--- src/rtl/alu_control_seq_if.sv ---
// alu_control_seq_if: issue/consumer handshake bundle for alu_control_seq
// master: issue stage + consumer side (drives flush, in_valid, ALU_op, Funct, out_ready)
// slave:  the decoder (drives in_ready, out_valid, ALU_control, illegal, busy)
interface alu_control_seq_if #(
   parameter int OP_W   = 2,
   parameter int CTRL_W = 4
);
   logic              flush;
   logic              in_valid;
   logic              in_ready;
   logic [OP_W-1:0]   ALU_op;
   logic [5:0]        Funct;
   logic              out_valid;
   logic              out_ready;
   logic [CTRL_W-1:0] ALU_control;
   logic              illegal;
   logic              busy;
   modport master (
      output flush, in_valid, ALU_op, Funct, out_ready,
      input  in_ready, out_valid, ALU_control, illegal, busy
   );
   modport slave (
      input  flush, in_valid, ALU_op, Funct, out_ready,
      output in_ready, out_valid, ALU_control, illegal, busy
   );
endinterface

--- src/rtl/alu_control_seq.sv ---
// alu_control_seq: registered, handshaked ALU control decoder with multi-cycle mult/div sequencing
// clk, rst: clock and synchronous active-high reset
// bus (slave): flush, in_valid/in_ready + ALU_op/Funct in, out_valid/out_ready + ALU_control/illegal out, busy
module alu_control_seq #(
   parameter int OP_W          = 2,
   parameter int CTRL_W        = 4,
   parameter int MULDIV_CYCLES = 4,
   parameter bit ENABLE_MULDIV = 1
) (
   input logic               clk,
   input logic               rst,
   alu_control_seq_if.slave  bus
);
   localparam int CNT_W = $clog2(MULDIV_CYCLES) + 1;
   typedef enum logic [1:0] {IDLE, MULTI, OUT} state_t;
   state_t           state;
   logic [CNT_W-1:0] cnt;
   logic [3:0]       code;
   logic             bad;
   logic             multi;
   always_comb begin
      code  = 4'd0;
      bad   = 1'b0;
      multi = 1'b0;
      case (bus.ALU_op[1:0])
         2'b01: code = 4'd1;
         2'b11: code = 4'd3;
         2'b10:
            case (bus.Funct)
               6'b100000: code = 4'd0;
               6'b100010: code = 4'd1;
               6'b100100: code = 4'd2;
               6'b100101: code = 4'd3;
               6'b000000: code = 4'd4;
               6'b000010: code = 4'd5;
               6'b101010: code = 4'd6;
               6'b100111: code = 4'd7;
               6'b011000: begin code = ENABLE_MULDIV ? 4'd8 : 4'd0; multi = ENABLE_MULDIV; bad = !ENABLE_MULDIV; end
               6'b011010: begin code = ENABLE_MULDIV ? 4'd9 : 4'd0; multi = ENABLE_MULDIV; bad = !ENABLE_MULDIV; end
               default:   bad = 1'b1;
            endcase
         default: code = 4'd0;
      endcase
   end
   // a held result frees the block only when the consumer takes it this cycle
   assign bus.in_ready = (state == IDLE) || (state == OUT && bus.out_ready);
   always_ff @(posedge clk) begin
      if (rst || bus.flush) begin
         state           <= IDLE;
         cnt             <= '0;
         bus.ALU_control <= '0;
         bus.out_valid   <= 1'b0;
         bus.illegal     <= 1'b0;
         bus.busy        <= 1'b0;
      end else begin
         case (state)
            IDLE, OUT:
               if (bus.in_ready) begin
                  if (bus.in_valid) begin
                     bus.ALU_control <= CTRL_W'(code);
                     bus.illegal     <= bad;
                     bus.out_valid   <= !multi;
                     bus.busy        <= multi;
                     cnt             <= CNT_W'(MULDIV_CYCLES - 1);
                     state           <= multi ? MULTI : OUT;
                  end else begin
                     bus.out_valid <= 1'b0;
                     state         <= IDLE;
                  end
               end
            MULTI:
               if (cnt == '0) begin
                  bus.busy      <= 1'b0;
                  bus.out_valid <= 1'b1;
                  state         <= OUT;
               end else begin
                  cnt <= cnt - 1'b1;
               end
            default: state <= IDLE;
         endcase
      end
   end
endmodule
--- src/flat_wrapper.sv ---
// flat-port wrapper written by rule: the top's interface ports become plain ports
module alu_control_seq_flat 
#(
   parameter int OP_W          = 2,
   parameter int CTRL_W        = 4,
   parameter int MULDIV_CYCLES = 4,
   parameter bit ENABLE_MULDIV = 1
)
  (clk, rst, bus_flush, bus_in_valid, bus_ALU_op, bus_Funct, bus_out_ready, bus_in_ready, bus_out_valid, bus_ALU_control, bus_illegal, bus_busy);
  alu_control_seq_if #(.OP_W(OP_W), .CTRL_W(CTRL_W)) bus_i ();
  input logic clk;
  input logic rst;
  input wire logic [$bits(bus_i.flush)-1:0] bus_flush;
  input wire logic [$bits(bus_i.in_valid)-1:0] bus_in_valid;
  input wire logic [$bits(bus_i.ALU_op)-1:0] bus_ALU_op;
  input wire logic [$bits(bus_i.Funct)-1:0] bus_Funct;
  input wire logic [$bits(bus_i.out_ready)-1:0] bus_out_ready;
  output wire logic [$bits(bus_i.in_ready)-1:0] bus_in_ready;
  output wire logic [$bits(bus_i.out_valid)-1:0] bus_out_valid;
  output wire logic [$bits(bus_i.ALU_control)-1:0] bus_ALU_control;
  output wire logic [$bits(bus_i.illegal)-1:0] bus_illegal;
  output wire logic [$bits(bus_i.busy)-1:0] bus_busy;
  assign bus_i.flush = bus_flush;
  assign bus_i.in_valid = bus_in_valid;
  assign bus_i.ALU_op = bus_ALU_op;
  assign bus_i.Funct = bus_Funct;
  assign bus_i.out_ready = bus_out_ready;
  assign bus_in_ready = bus_i.in_ready;
  assign bus_out_valid = bus_i.out_valid;
  assign bus_ALU_control = bus_i.ALU_control;
  assign bus_illegal = bus_i.illegal;
  assign bus_busy = bus_i.busy;
  alu_control_seq #(.OP_W(OP_W), .CTRL_W(CTRL_W), .MULDIV_CYCLES(MULDIV_CYCLES), .ENABLE_MULDIV(ENABLE_MULDIV)) u_core (.clk(clk), .rst(rst), .bus(bus_i));
endmodule
--- config.mk ---
export PLATFORM = asap7
export DESIGN_NAME = alu_control_seq_flat
export DESIGN_NICKNAME = d
export VERILOG_FILES = /design/src/rtl/alu_control_seq_if.sv /design/src/rtl/alu_control_seq.sv /design/src/flat_wrapper.sv
export SDC_FILE = /design/constraint.sdc
export NUM_CORES = 1
export LEC_CHECK = 0
export ABC_AREA = 1
export BUFFER_PORTS_ARGS = -buffer_cell BUFx2_ASAP7_75t_R
export CORE_MARGIN = 1
export CORE_UTILIZATION = 54
export CORNER = BC
export DETAILED_ROUTE_END_ITERATION = 7
export PLACE_DENSITY = 0.79
export REMOVE_ABC_BUFFERS = 1
export SETUP_SLACK_MARGIN = 30.0
export SLEW_MARGIN = 40
export SYNTH_ARGS = -nofsm -noshare
export SYNTH_HDL_FRONTEND = slang
export SYNTH_SLANG_ARGS = --single-unit
--- constraint.sdc ---
# times in ps, capacitances in fF
create_clock -name clk -period 190 [get_ports clk]
set_input_delay 0 -clock clk [delete_from_list [all_inputs] [get_ports clk]]
set_output_delay 0 -clock clk [all_outputs]
set_load 0.5 [all_outputs]
==> flow_summary.yaml, run 1 <==
drt:
  first_pass_iters: 2
  ant_nets: 0
  drc: 0
  drtIter0Drc: 7
  vias_per_cell: 5.21
  m4_length_microns: 14
  vias: 928
  wl_m2_microns: 81
  routed_wl_microns: 198
  m3WireLength_microns: 91
  routedWlPerCell_microns: 1.11
die:
  die_w_microns: 6.92
  die-area_sq_um: 47.9
  die_h_microns: 6.92
  row_count: 17
  num_io_pins: 21
  initial_utilization_pct: 58.7
  core_area_sq_um: 22.3
power:
  power_uw: 206
  p_per_area_nw_per_um2: 12900
  leakage_uw: 0.00932
  ir_worst_vdd_v: 0.00533
synthesis:
  synth_area_sq_um: 13.1
  yosysWarnings: 1
  synthCells: 117
  yosysSeqAreaShare_pct: 26.7
  avgSynthCellArea_sq_um: 0.112
  ys_types: 17
  synth-seq-cells: 12
final_layout:
  num_antenna_cells: 0
  area_delta_synth_final_pct: 22.4
  fill_cells: 147
  final_common_cell: "BUFx2"
  final_core_util_pct: 71.8
  layout-drive-gt1-share_pct: 36.1
  final_cell_mix: "BUFx2 (28), INVx1 (20), NAND2x1 (18)"
  final_nets: 159
  layoutNonFillerInstCount: 178
critical_path:
  cp.arrival_ps: 169
  worst-path-buf-inv: 1
  crit_type: "flop to flop"
  cp_top_family: "flip-flops"
  crit_top_cell: "NOR2x2"
  worstPathRequired_ps: 207
  slowest_stage: "DFFHQNx2"
  critPathCaptureType: "flop"
  crit_path_max_fanout: 7
  crit_chain: "NOR2x2 -> NOR2x2 -> NAND2x1 -> INVx1 -> OAI21x1 -> AOI21x1"
  worstSetupStartpointType: "flop"
  cpPeakStageDelay_ps: 51
place:
  port_buffers: 20
  preCtsSetupSlack_ps: 38.0
  globalplace.congestion: 0.493
  dp_hpwl_microns: 179
  placedCellCount: 170
timing:
  rsz0062_at_grt: "no"
  worstMarginPinSlew_ps: 67.9
  tns_ps: 0
  hold_violations: 0
  post-route-period-util_pct: 79.9
  fin_crit_ps: 152
  relSlewSlack_pct: 78.8
  slew_violations: 0
  setup_ws_ps: 38.1
  clock_skew_ps: 2.11
  max_freq_ghz: 6.58
  finalSetupViolCount: 0
clock_tree:
  htree_levels: 1
  path_clk_slew_ps: 17
  clkSinkCount: 12
  ctsRootBufferMaster: "BUFx2"
  cts_setup_buffers: 0
  numCtsBuffers: 3
  cts_tree: "done"
  clock_path_buffers: 2
  clk-insertion-delay-late_ps: 30
global_route:
  grt_usage_pct: 5.83
  grt_pass1_wl_microns: 373
  grt-ovfl-total: 0
  grt_pass1_vias: 956
  grt_max_degree: 10
hold_path:
  min_path_type: "primary input to flop"
run_status:
  status: "finished, final reports clean"
run:
  max-cap-violations: 0
-- sequential cells by signal, indices dropped and copies added, names as in the netlist --
register                count
u_core.bus.illegal          1
u_core.cnt                  3
u_core.bus.out_valid        1
u_core.bus.busy             1
u_core.bus.ALU_control      4
u_core.state                2
-- layer usage --
metal  vias up  GRT usage, %  part of all wire, %
M1         412             -                    -
M2         469          12.4                   41
M3          35          11.5                   46
M4          12          1.80                  7.1
M5           0          2.71                  5.1
M6           0             0                    0
M7           -             0                    0
-- area by class of cell --
| type | count | area [sq um] | area share (%) |
|---|---|---|---|
| flip-flops and latches | 12 | 3.51 | 21.9 |
| clock buffers | 3 | 0.219 | 1.36 |
| multi-input cells | 77 | 8.16 | 51.0 |
| repair buffers | 25 | 1.82 | 11.4 |
| inverters | 27 | 1.31 | 8.19 |
| well taps | 34 | 0.991 | 6.19 |
-- cell usage after synthesis, drive strengths merged --
cell	number	area share [%]
AND2	3	2.0
AND4	1	0.89
AO21	3	2.0
AOI21	11	9.8
BUF	1	0.89
DFFHQN	12	27
INV	27	10
NAND2	18	12
NAND3	5	6.1
NOR2	21	17
OA21	4	3.1
OAI21	9	8.0
OR2	1	0.67
OR3	1	1.0
-- where the power goes --
group	switching, uW	internal [uW]	total, uW
sequential	2.64	98.5	101
clock	30.6	21.4	52.0
combinational	32.7	20.2	53.0
-- stage by stage --
| stage | area [sq um] | hold WS (ps) |
|---|---|---|
| 2_1_floorplan | 13.0 | 11.0 |
| 3_3_place_gp | 15.4 | 27.7 |
| 3_5_place_dp | 15.4 | 28.5 |
| 4_1_cts | 16.0 | 0.602 |
| 5_1_grt | 16.0 | 1.82 |
| 6_report | 16.0 | 0.682 |
-- worst min-delay path, cell delays in order --
cell and delay [ps]:
BUFx2 11, NAND2x1 8, NOR2x2 13, AOI21x1 9
-- kinds of logic after synthesis --
kind of cell / Yosys count / share of synthesized area, %
AO/OA/AOI/OAI: 27 / 22.9
AND/OR/NAND/NOR: 50 / 39.4
flip-flops: 12 / 26.7
buffers and inverters: 28 / 10.9
-- path summary, 6_finish.rpt --
check,endpoint,cells after the start,startpoint,slack (ps)
setup reg to reg,u_core.bus.ALU_control[0],6,u_core.state[1],38
setup / recovery,u_core.bus.ALU_control[0],6,u_core.state[1],38
hold / removal,u_core.bus.ALU_control[2],4,bus_in_valid,0.7
hold reg to reg,u_core.cnt[1],1,u_core.cnt[1],41
-- timing repair --
item	in CTS	in global routing
endpoints found under the hold margin	3	0
hold buffers	5	0
gates resized for setup	0	1
endpoints found under the setup margin	0	2
No activity file was read; power rests on OpenSTA's default activity.
==> inputs of run 2 (changes only) <==
Settings changed: CORE_UTILIZATION 54 to 49, PLACE_DENSITY 0.79 to 0.75.
Clock period 190 ps to 130 ps, I/O delays scaled along.
==> run 2 against run 1 <==
The run now ends with setup timing unresolved. Sequential power is 46% higher. Flip-flop and latch count stayed put. Design area is 6.4% higher. Setup slack worse by 48 ps. Via count is 3.3% higher. Register-to-register slack worse by 48 ps. Fmax is 8.4% higher. Hold slack better by 2.3 ps. Clock power is 44% higher. Critical path depth stayed put. Sequential share of layout area is 1.4 points lower. Critical path type unchanged. Largest power group unchanged.
==> flow_summary.yaml, run 2 (synthesis gave the netlist of run 1 again) <==
timing:
  fin_crit_ps: 140
  slew_violations: 0
  finalSetupViolCount: 8
  hold_violations: 0
  worstMarginPinSlew_ps: 39.8
  clock_skew_ps: 1.67
  relSlewSlack_pct: 87.6
  setup_ws_ps: -10.2
  max_freq_ghz: 7.13
  post-route-period-util_pct: 108
  rsz0062_at_grt: "yes"
critical_path:
  reg2reg_depth: 6
  reg2reg_to: "u_core.bus.out_valid"
  worstSetupStartpointType: "flop"
  r2r_setup_slack_ps: -10
  slowest_stage: "DFFHQNx1"
  cp_top_family: "flip-flops"
  worst-path-buf-inv: 1
  worstPathRequired_ps: 149
  crit_path_max_fanout: 3
  cp.arrival_ps: 160
  cpPeakStageDelay_ps: 49
  crit_type: "flop to flop"
  critPathCaptureType: "flop"
  crit_chain: "NOR2x2 -> NOR2x2 -> INVx4 -> AOI21x1 -> OAI21x1 -> AOI21x1"
  r2r-start: "u_core.state[1]"
drt:
  vias_per_cell: 5.05
  drtIter0Drc: 11
  ant_nets: 0
  routed_wl_microns: 220
  first_pass_iters: 2
  routedWlPerCell_microns: 1.16
  vias: 959
  drc: 0
global_route:
  grt_usage_pct: 5.97
  grt_pass1_vias: 986
  grt_pass1_wl_microns: 392
  busiest_layer: "M2"
  gr-usage-m3_pct: 11.8
  grt_use_m4_pct: 2.81
  grtUsagem2_pct: 12.6
  grt-ovfl-total: 0
  grt_max_degree: 7
die:
  row_count: 18
  initial_utilization_pct: 52.5
  core_area_sq_um: 24.9
  die_h_microns: 7.17
  num_io_pins: 21
  die_w_microns: 7.17
  die-area_sq_um: 51.4
final_layout:
  top_regs: "u_core.bus.ALU_control: 4 flops, u_core.cnt: 3 flops, u_core.state: 2 flops"
  layoutNonFillerInstCount: 190
  fill_cells: 144
  num_antenna_cells: 0
  multi_input_area_sq_um: 8.22
  final_common_cell: "BUFx2"
  regMostFlops: "u_core.bus.ALU_control"
  seq_area_sq_um: 3.50
  area_delta_synth_final_pct: 30.2
  final_core_util_pct: 68.4
  final_cell_mix: "BUFx2 (28), INVx1 (18), NAND2x1 (17)"
  layout-drive-gt1-share_pct: 41.6
  final_nets: 169
  largest_reg_flops: 4
power:
  ir_worst_vdd_v: 0.0104
  intPower_uw: 210
  pwr-share-seq_pct: 47.5
  p_switching_uw: 98.2
  clkPwrFrac_pct: 24.3
  p_sw_share_pct: 31.9
  p_per_area_nw_per_um2: 18100
  power_uw: 308
  pwr-share-comb_pct: 28.2
  leakage_uw: 0.0105
run_status:
  status: "finished, violations left"
  violations: "setup timing"
place:
  globalplace.congestion: 0.508
  placedCellCount: 182
  dp_hpwl_microns: 187
  port_buffers: 20
clock_tree:
  clk-insertion-delay-late_ps: 29
  ctsRootBufferMaster: "BUFx2"
  clock_path_buffers: 2
  numCtsBuffers: 3
  clkSinkCount: 12
  path_clk_slew_ps: 16
  htree_levels: 1
  cts_tree: "done"
  cts_setup_buffers: 0
hold_path:
  hold_depth: 5
  min_from: "bus_in_valid"
  hold_path_end: "u_core.cnt[1]"
  min_path_type: "primary input to flop"
run:
  max-cap-violations: 0
## run 2: timing repair
action | CTS | global route
hold endpoints to repair | 5 | 0
endpoints found under the setup margin | 13 | 13
hold buffers | 5 | 0
pin swaps | 12 | 0
gates resized for setup | 3 | 1
## run 2: through the flow
stage	area [sq um]	TNS (ps)	hold slack, ps	setup slack, ps
after floorplan	13.0	-97.8	11.0	-13.3
after global placement	16.4	-75.9	28.3	-11.8
after detailed placement	16.4	-92.6	28.5	-13.2
after CTS	17.0	-43.6	2.25	-9.60
after global routing	17.0	-85.2	4.21	-14.1
final	17.0	-47.1	2.95	-10.2
## run 2: how the worst max path moves through the flow
stage,cells after the start,from,endpoint
2_1_floorplan,6,u_core.state[1],u_core.bus.ALU_control[0]
3_5_place_dp,7,u_core.state[1],u_core.bus.busy
6_report,6,u_core.state[1],u_core.bus.out_valid
3_3_place_gp,6,u_core.state[1],u_core.bus.ALU_control[1]
4_1_cts,6,u_core.state[1],u_core.bus.out_valid
5_1_grt,6,u_core.state[1],u_core.state[1]
## run 2: per-layer routing
| metal | part of all wire, % | wire length, microns |
|---|---|---|
| M4 | 7.7 | 17 |
| M3 | 46 | 102 |
| M7 | 0 | 0 |
| M2 | 40 | 89 |
| M5 | 4.5 | 10 |
| M6 | 0 | 0 |
## run 2: layout make-up
cell class,count,area share [%]
clock buffer,3,1.28
inverter,27,7.96
sequential,12,20.5
timing repair buffer,35,15.8
tap,36,6.16
multi-input combinational,77,48.2
## run 2: power by group through the flow
| stage | combinational (uW) | clock (uW) | sequential (uW) |
|---|---|---|---|
| after floorplan | 53.4 | 0 | 152 |
| after CTS | 86.9 | 76.8 | 147 |
| after detailed placement | 82.2 | 0 | 151 |
| final | 86.9 | 74.9 | 147 |
| after global placement | 81.4 | 0 | 151 |
| after global routing | 90.9 | 79.4 | 147 |
## run 2: worst reg2reg max path: stages, from the launching register on
cell and delay (ps):
DFFHQNx1 49, NOR2x2 18, NOR2x2 14, INVx4 7
AOI21x1 13, OAI21x1 19, AOI21x1 10
